`src/rtl/fetch_stage_if.sv`:
```
// Fetch-stage bus: redirect input, instruction-memory request/response, and
// the instruction-queue enqueue port.
interface fetch_stage_if #(
  parameter int unsigned XLEN = 32
);
  logic                redirect_valid;
  logic [XLEN-1:0]     redirect_pc;
  logic [XLEN-1:0]     imem_addr;
  logic [3:0]          imem_rmask;
  logic [XLEN-1:0]     imem_rdata;
  logic                imem_resp;
  logic                iq_full;
  logic                iq_enqueue;
  logic [2*XLEN-1:0]   iq_din;

  modport master (
    input  redirect_valid, redirect_pc, imem_rdata, imem_resp, iq_full,
    output imem_addr, imem_rmask, iq_enqueue, iq_din
  );

  modport slave (
    output redirect_valid, redirect_pc, imem_rdata, imem_resp, iq_full,
    input  imem_addr, imem_rmask, iq_enqueue, iq_din
  );
endinterface

```
`src/rtl/fetch_stage.sv`:
```
// Front-end fetch: one outstanding imem read at a time, pairs each returned
// word with its PC and pushes it into the instruction queue.
module fetch_stage #(
  parameter int unsigned            XLEN     = 32,
  parameter logic [XLEN-1:0]        RESET_PC = XLEN'(32'h1eceb000)
) (
  input  logic          clk,
  input  logic          rst_n,
  fetch_stage_if.master bus
);

  localparam int unsigned PW = 2 * XLEN;

  typedef enum logic [1:0] {
    S_REQ  = 2'd0,
    S_WAIT = 2'd1,
    S_HOLD = 2'd2
  } state_t;

  state_t            state_q;
  logic [XLEN-1:0]   pc_q;
  logic              discard_q;
  logic [PW-1:0]     hold_q;

  logic [XLEN-1:0]   redir_pc;
  logic [XLEN-1:0]   pc_inc;
  logic              req_c;
  logic              enq_resp_c;
  logic              enq_hold_c;

  assign redir_pc = bus.redirect_pc & ~XLEN'(3);
  assign pc_inc   = pc_q + XLEN'(4);

  // State, PC, discard flag and hold register
  always_ff @(posedge clk or negedge rst_n) begin
    if (!rst_n) begin
      state_q   <= S_REQ;
      pc_q      <= RESET_PC;
      discard_q <= 1'b0;
      hold_q    <= '0;
    end else begin
      case (state_q)
        S_REQ: begin
          if (bus.redirect_valid) pc_q    <= redir_pc;
          else                    state_q <= S_WAIT;
        end
        S_WAIT: begin
          if (bus.redirect_valid) begin
            pc_q <= redir_pc;
            if (bus.imem_resp) begin
              state_q   <= S_REQ;
              discard_q <= 1'b0;
            end else begin
              discard_q <= 1'b1;
            end
          end else if (bus.imem_resp) begin
            if (discard_q) begin
              discard_q <= 1'b0;
              state_q   <= S_REQ;
            end else if (!bus.iq_full) begin
              pc_q    <= pc_inc;
              state_q <= S_REQ;
            end else begin
              hold_q  <= {pc_q, bus.imem_rdata};
              state_q <= S_HOLD;
            end
          end
        end
        S_HOLD: begin
          if (bus.redirect_valid) begin
            pc_q    <= redir_pc;
            state_q <= S_REQ;
          end else if (!bus.iq_full) begin
            pc_q    <= pc_inc;
            state_q <= S_REQ;
          end
        end
        default: state_q <= S_REQ;
      endcase
    end
  end

  // Request and enqueue strobes; redirect suppresses both, reset forces idle
  always_comb begin
    req_c      = 1'b0;
    enq_resp_c = 1'b0;
    enq_hold_c = 1'b0;
    if (rst_n && !bus.redirect_valid) begin
      case (state_q)
        S_REQ:   req_c      = 1'b1;
        S_WAIT:  enq_resp_c = bus.imem_resp && !discard_q && !bus.iq_full;
        S_HOLD:  enq_hold_c = !bus.iq_full;
        default: req_c      = 1'b0;
      endcase
    end
  end

  assign bus.imem_rmask = req_c ? 4'hf : 4'h0;
  assign bus.imem_addr  = req_c ? pc_q : '0;
  assign bus.iq_enqueue = enq_resp_c | enq_hold_c;
  assign bus.iq_din     = enq_hold_c ? hold_q :
                          enq_resp_c ? {pc_q, bus.imem_rdata} : '0;

endmodule

```
`src/flat_wrapper.sv`:
```
// flat-port wrapper written by rule: the top's interface ports become plain ports
module fetch_stage_flat 
#(
  parameter int unsigned            XLEN     = 32,
  parameter logic [XLEN-1:0]        RESET_PC = XLEN'(32'h1eceb000)
)
  (clk, rst_n, bus_redirect_valid, bus_redirect_pc, bus_imem_rdata, bus_imem_resp, bus_iq_full, bus_imem_addr, bus_imem_rmask, bus_iq_enqueue, bus_iq_din);
  fetch_stage_if #(.XLEN(XLEN)) bus_i ();
  input  logic clk;
  input  logic rst_n;
  input wire logic [$bits(bus_i.redirect_valid)-1:0] bus_redirect_valid;
  input wire logic [$bits(bus_i.redirect_pc)-1:0] bus_redirect_pc;
  input wire logic [$bits(bus_i.imem_rdata)-1:0] bus_imem_rdata;
  input wire logic [$bits(bus_i.imem_resp)-1:0] bus_imem_resp;
  input wire logic [$bits(bus_i.iq_full)-1:0] bus_iq_full;
  output wire logic [$bits(bus_i.imem_addr)-1:0] bus_imem_addr;
  output wire logic [$bits(bus_i.imem_rmask)-1:0] bus_imem_rmask;
  output wire logic [$bits(bus_i.iq_enqueue)-1:0] bus_iq_enqueue;
  output wire logic [$bits(bus_i.iq_din)-1:0] bus_iq_din;
  assign bus_i.redirect_valid = bus_redirect_valid;
  assign bus_i.redirect_pc = bus_redirect_pc;
  assign bus_i.imem_rdata = bus_imem_rdata;
  assign bus_i.imem_resp = bus_imem_resp;
  assign bus_i.iq_full = bus_iq_full;
  assign bus_imem_addr = bus_i.imem_addr;
  assign bus_imem_rmask = bus_i.imem_rmask;
  assign bus_iq_enqueue = bus_i.iq_enqueue;
  assign bus_iq_din = bus_i.iq_din;
  fetch_stage #(.XLEN(XLEN), .RESET_PC(RESET_PC)) u_core (.clk(clk), .rst_n(rst_n), .bus(bus_i));
endmodule
```
`config.mk`:
```
export PLATFORM = ihp-sg13g2
export DESIGN_NAME = fetch_stage_flat
export DESIGN_NICKNAME = d
export VERILOG_FILES = /design/src/rtl/fetch_stage_if.sv /design/src/rtl/fetch_stage.sv /design/src/flat_wrapper.sv
export SDC_FILE = /design/constraint.sdc
export NUM_CORES = 1
export LEC_CHECK = 0
export ABC_AREA = 1
export BUFFER_PORTS_ARGS = -buffer_cell sg13g2_buf_2
export CAP_MARGIN = 20
export CORE_UTILIZATION = 45
export DETAILED_ROUTE_END_ITERATION = 16
export HOLD_SLACK_MARGIN = 0.12
export MAX_ROUTING_LAYER = Metal4
export PLACE_DENSITY = 0.77
export SLEW_MARGIN = 20
export SYNTH_ARGS = -nofsm -noshare
export SYNTH_HDL_FRONTEND = slang
export SYNTH_SLANG_ARGS = --single-unit
```
`constraint.sdc`:
```
create_clock -name clk -period 6 [get_ports clk]
set_input_delay 0.6 -clock clk [delete_from_list [all_inputs] [get_ports clk]]
set_output_delay 0.6 -clock clk [all_outputs]
set_load 0.05 [all_outputs]
```
; ---- Word level (Yosys, flattened, before mapping)
; Cells that the tools add are included.
[totals]
ff_bits = 99
inputBits = 69
out_inout_bits = 101
word_cells = 58
[op_classes]
n_addsub = 1
n_eq_ne = 8
muxes = 29
bitwise_logic = 3
reduce_logical = 13
[ops]
columns = cell, n
row1 = $mux 32, 7
row2 = $mux 64, 2
row3 = $pmux 32 s3, 1
row4 = $add 32x3->32 const B, 1
row5 = $mux 2, 8
row6 = $mux 1, 9
row7 = $ne 3x3->1 const B, 3
row8 = $ne 2x2->1 const B, 3
row9 = $pmux 2 s3, 1
row10 = $reduce_and 5->1, 1
row11 = $mux 4, 1
row12 = $reduce_and 4->1, 1
row13 = $logic_and 1x1->1, 3
row14 = $logic_not 1->1, 3
row15 = $reduce_and 3->1, 1
row16 = $reduce_bool 3->1, 1
row17 = $eq 2x1->1 const B, 1
row18 = $eq 2x2->1 const B, 1
row19 = $logic_not 2->1, 1
row20 = $not 1->1, 2
row21 = $reduce_and 2->1, 1
row22 = $reduce_bool 2->1, 1
row23 = $or 1x1->1, 1

; ---- Depth between registers and ports, before layout
[logic_depth]
depth_word = 7
mapped_depth = 17
depth_no_buf = 17

; ---- Worst setup path after synthesis
; No wires, ideal clock.
[synth_timing]
path_type = flip-flop to flip-flop
startpoint = register u_core.pc_q[5]
endpoint = register u_core.pc_q[31]
setup_ns = 0.119
t_arrival_ns = 2.150
required_ns = 5.881
setup_slack_ns = 3.732
stages_incl_launch_ff = 18
path_buffers = 0
synth_period_minus_slack_ns = 2.268
cell_sequence = dfrbpq_1 inv_2 nor3_2 nand4_1 nor3_2 nand4_1 nor3_2 nand4_1 nor3_2 nand3_1 nor3_2 nand3_1 nor3_2 nand2_2 nand2_1 nand3_1 nand2_1 nand2_2
[synth_between]
elab_chain_cells = 6
elab_cells_between_ends = 7
classes_between = add/sub: 1 / mux: 6
[synth_rtl]
columns = item, line
row1 = from (decl), fetch_stage.sv:21  ; logic [XLEN-1:0] pc_q;
row2 = from (signal assigned), fetch_stage.sv:44  ; if (bus.redirect_valid) pc_q <= redir_pc;
row3 = from (signal assigned), fetch_stage.sv:49  ; pc_q <= redir_pc;
row4 = from (signal assigned), fetch_stage.sv:61  ; pc_q <= pc_inc;
row5 = $add 32x3->32 *, fetch_stage.sv:32  ; assign pc_inc = pc_q + XLEN'(4);
row6 = $mux 32 *, "fetch_stage.sv:60, fetch_stage.sv:73"
row7 = $mux 32, fetch_stage.sv:57  ; if (discard_q) begin
row8 = $mux 32, fetch_stage.sv:56  ; end else if (bus.imem_resp) begin
row9 = $mux 32, fetch_stage.sv:48  ; if (bus.redirect_valid) begin
row10 = $pmux 32 s3 *, fetch_stage.sv:42  ; case (state_q)
; Mark *: on every way between the ends. The rest lies on a longest branch, timed or not. The select of a mux whose other input is x is not followed.
; A chain may end at the register's enable or synchronous reset.

; ---- Worst setup path after layout
; Ends and elaborated chain as after synthesis.

==> results_dict.tcl <==
set metrics [dict create \
    status "finished, violations left" \
    failed_checks "fanout limit" \
    finalNetCount 969 \
    drv_cap 0 \
    period_needed_ns 2.93 \
    input_output_buffers 163 \
    htree_num_levels 4 \
    synth_cell_type_count 25 \
    slew_headroom_pct 80.8 \
    power_frac_clock_pct 24.7 \
    via_count 5003 \
    power.density_nw_per_um2 198 \
    postCtsSetupRepairBufs 0 \
    cts_made_buffers 17 \
    area.sequential_sq_um 4650 \
    skew_ns 0.00294 \
    main_combinational_cell_family_by_area_after_synthesis "simple AND/OR/NAND/NOR gates" \
    number_of_standard_cells_in_the_layout_taps_in_and_fillers_out 899 \
    netSwitchingPower_w 0.000572 \
    synthesis.instances 696 \
    critical_path_required_ns 6.17 \
    core_region_area_sq_um 20800 \
    timing.critical_path.fanout_max 5 \
    drt-wirelength-per-cell_um 22.8 \
    stdcell_area_sq_um 11900 \
    setup_violations 0 \
    vdd_drop_max_uv 3280 \
    filler_cell_count 1187 \
    antenna_found_initial 0 \
    layout.cells.most_common "o21ai_1" \
    floorplan.tapcells 0 \
    finish.utilization_pct 57.1 \
    synthesis_warnings 1 \
    rsz0062_at_grt "no" \
    achievable-frequency_ghz 0.341 \
    fraction_of_the_mapped_netlist_area_in_compound_gates_pct 19.4 \
    tightestPinTransition_ns 0.482 \
    ys_seq_area_share_pct 49.1 \
    dr.first_iter.drc_count 208 \
    synthesis.area_per_instance_sq_um 13.6 \
    dpl_cell_area_sq_um 11100 \
    largest_stage_delay_worst_path_ns 0.30 \
    gp_congestion 0.693 \
    final_hold_viol_count 0 \
    power_frac_comb_pct 17.8 \
    dieArea_sq_um 32400 \
    post_drt_via_cell_ratio 5.57 \
    area.growth.synth_to_final_pct 25.2 \
    drive_above_1_share_pct 21.4 \
    start_util_pct 45.6 \
    synth-simple-area-share_pct 22.0 \
    power_frac_seq_pct 57.5 \
    slew_violations 0 \
    hold_class "reg2reg" \
    critical_path.endpoint_type "flop" \
    ctsRootBufferMaster "buf_8" \
    grt_start_max_net_pins 17 \
    clk_path_buf_depth 2 \
    dpl.hpwl_mm 16.6 \
    grt_pass1_vias 5162 \
    place.detailed.instances 881 \
    grt.overflow.total 0 \
    power.static_leakage_nw 624 \
    diodes 0 \
    clk-insertion-delay-late_ns 0.29 \
    netlist_area_sq_um 9470 \
    layout.cells.most_common_list "168 x o21ai_1, 163 x nand2_1, 163 x buf_2" \
    area_of_the_multi_input_gates_sq_um 3970 \
    synthMuxAreaShare_pct 0 \
    worst_setup_hold_path_clk_slew_ns 0.03 \
    post_synth_xor_area_fraction_pct 0.460 \
    worst_ep_arrival_time_ns 3.10 \
    drv_fanout 1 \
    drcViolationCount 0 \
    crit_path_top_delay_cell "nand4_1" \
    grt_first_pass_wirelength_mm 32.4 \
    path_common_cell "nor3_2" \
    antenna_violation_net_count_after_detailed_routing 0 \
    tritoncts_num_sinks 95 \
    die_w_um 180 \
    cts_hold_repair.buffers 0 \
    synth.ff_latch_count 95 \
    setup-tns-final_ns 0 \
    grt_use_total_pct 11.8 \
    criticalPathCategory "reg2reg" \
    internal_power_w 0.00178 \
    cp_cell_sequence "inv_2 -> nor3_2 -> nand4_1 -> nor3_2 -> nand4_1 -> nor3_2 -> nand4_1 -> nor3_2 -> nand3_1 -> nor3_2 -> nand3_1 -> nor3_2 -> nand3_1 -> nand3_1 -> nand2_1 -> nand2_2" \
    postRouteWirelength_mm 20.5 \
    cts_tree "built" \
    io-pin-count 170 \
    final_period_utilization_pct 48.9 \
    worst_setup_path_start_kind "flop" \
    fp-row-count 38 \
    power_switching_share_pct 24.3 \
    postCtsResizedCells 0 \
    die_height_um 180 \
    drt_first_pass_iters 4 \
]
[sequential cells by signal (all words and copies together) (netlist names)]
name	cells
u_core.hold_q	62
u_core.discard_q	1
u_core.state_q	2
u_core.pc_q	30
[cells in the mapped netlist, drive strengths merged]
cell	instances	area [sq um]
nand4	3	32.7
dfrbpq	95	4650
a22oi	8	86.8
a21o	4	50.8
tielo	1	7.26
nor2b	3	27.2
and3	1	12.7
nand2	166	1220
buf	53	392
xnor2	3	43.5
nor2	49	359
nand3b	4	50.8
nand3	22	200
o21ai	168	1520
nor3	12	152
a21oi	16	145
nand2b	3	27.2
inv	82	450
a221oi	2	29.0
and2	1	9.07
[critical path, delay by kind of cell (launching register included)]
family                 cells  cell delay (ns)
buffers and inverters      1             0.07
DFF                        1             0.20
and+or+nand+nor           15             2.54
[per-stage QoR]
| step | setup slack [ns] | hold slack [ns] | total power [W] |
|---|---|---|---|
| 3_3_place_gp | 3.09 | 0.277 | 0.00176 |
| 2_1_floorplan | 3.73 | 0.268 | 0.00163 |
| 6_report | 3.07 | 0.288 | 0.00235 |
| 5_1_grt | 2.78 | 0.302 | 0.00246 |
| 4_1_cts | 3.03 | 0.290 | 0.00236 |
| 3_5_place_dp | 3.04 | 0.281 | 0.00178 |
[final cells by class]
cell class                 count  area share [%]
inverter                      82            3.80
sequential                    95            39.3
multi-input combinational    465            33.5
tie                            4           0.245
clock inverter                 1          0.0459
clock buffer                  17            6.32
timing repair buffer         235            16.9
[layer usage]
layer | up-vias | share of wire, % | GRT usage [%] | routed length, um
Metal5 | - | 0 | - | 0
Metal4 | 0 | 1.9 | 0 | 381
Metal3 | 61 | 48 | 14.7 | 9830
Metal2 | 2219 | 50 | 19.7 | 10300
Metal1 | 2723 | - | - | -
[power by group through the flow]
stage | Combinational (W) | Clock (W) | Sequential (W)
detailed placement | 0.000419 | 0 | 0.00136
global placement | 0.000408 | 0 | 0.00135
global route | 0.000477 | 0.000611 | 0.00137
finish | 0.000419 | 0.000581 | 0.00135
CTS | 0.000421 | 0.000591 | 0.00135
floorplan | 0.000310 | 0 | 0.00132
[cells by family after synthesis]
logic type      after synthesis
flops                        95
buf+inv                     135
simple gates                264
xor+xnor                      3
compound gates              198
other cells                   1
[final timing paths]
path	start	endpoint	slack [ns]	cells after the start
worst max-delay path	u_core.pc_q[5]	u_core.pc_q[31]	3.07	16
min in group asynchronous	rst_n	u_core.pc_q[27]	0.57	1
max in group asynchronous	rst_n	u_core.hold_q[30]	4.47	5
worst min register to register	u_core.hold_q[41]	u_core.hold_q[41]	0.29	2
worst min-delay path	u_core.hold_q[41]	u_core.hold_q[41]	0.29	2
worst max register to register	u_core.pc_q[5]	u_core.pc_q[31]	3.07	16
Power figures use the tool's default switching activity.
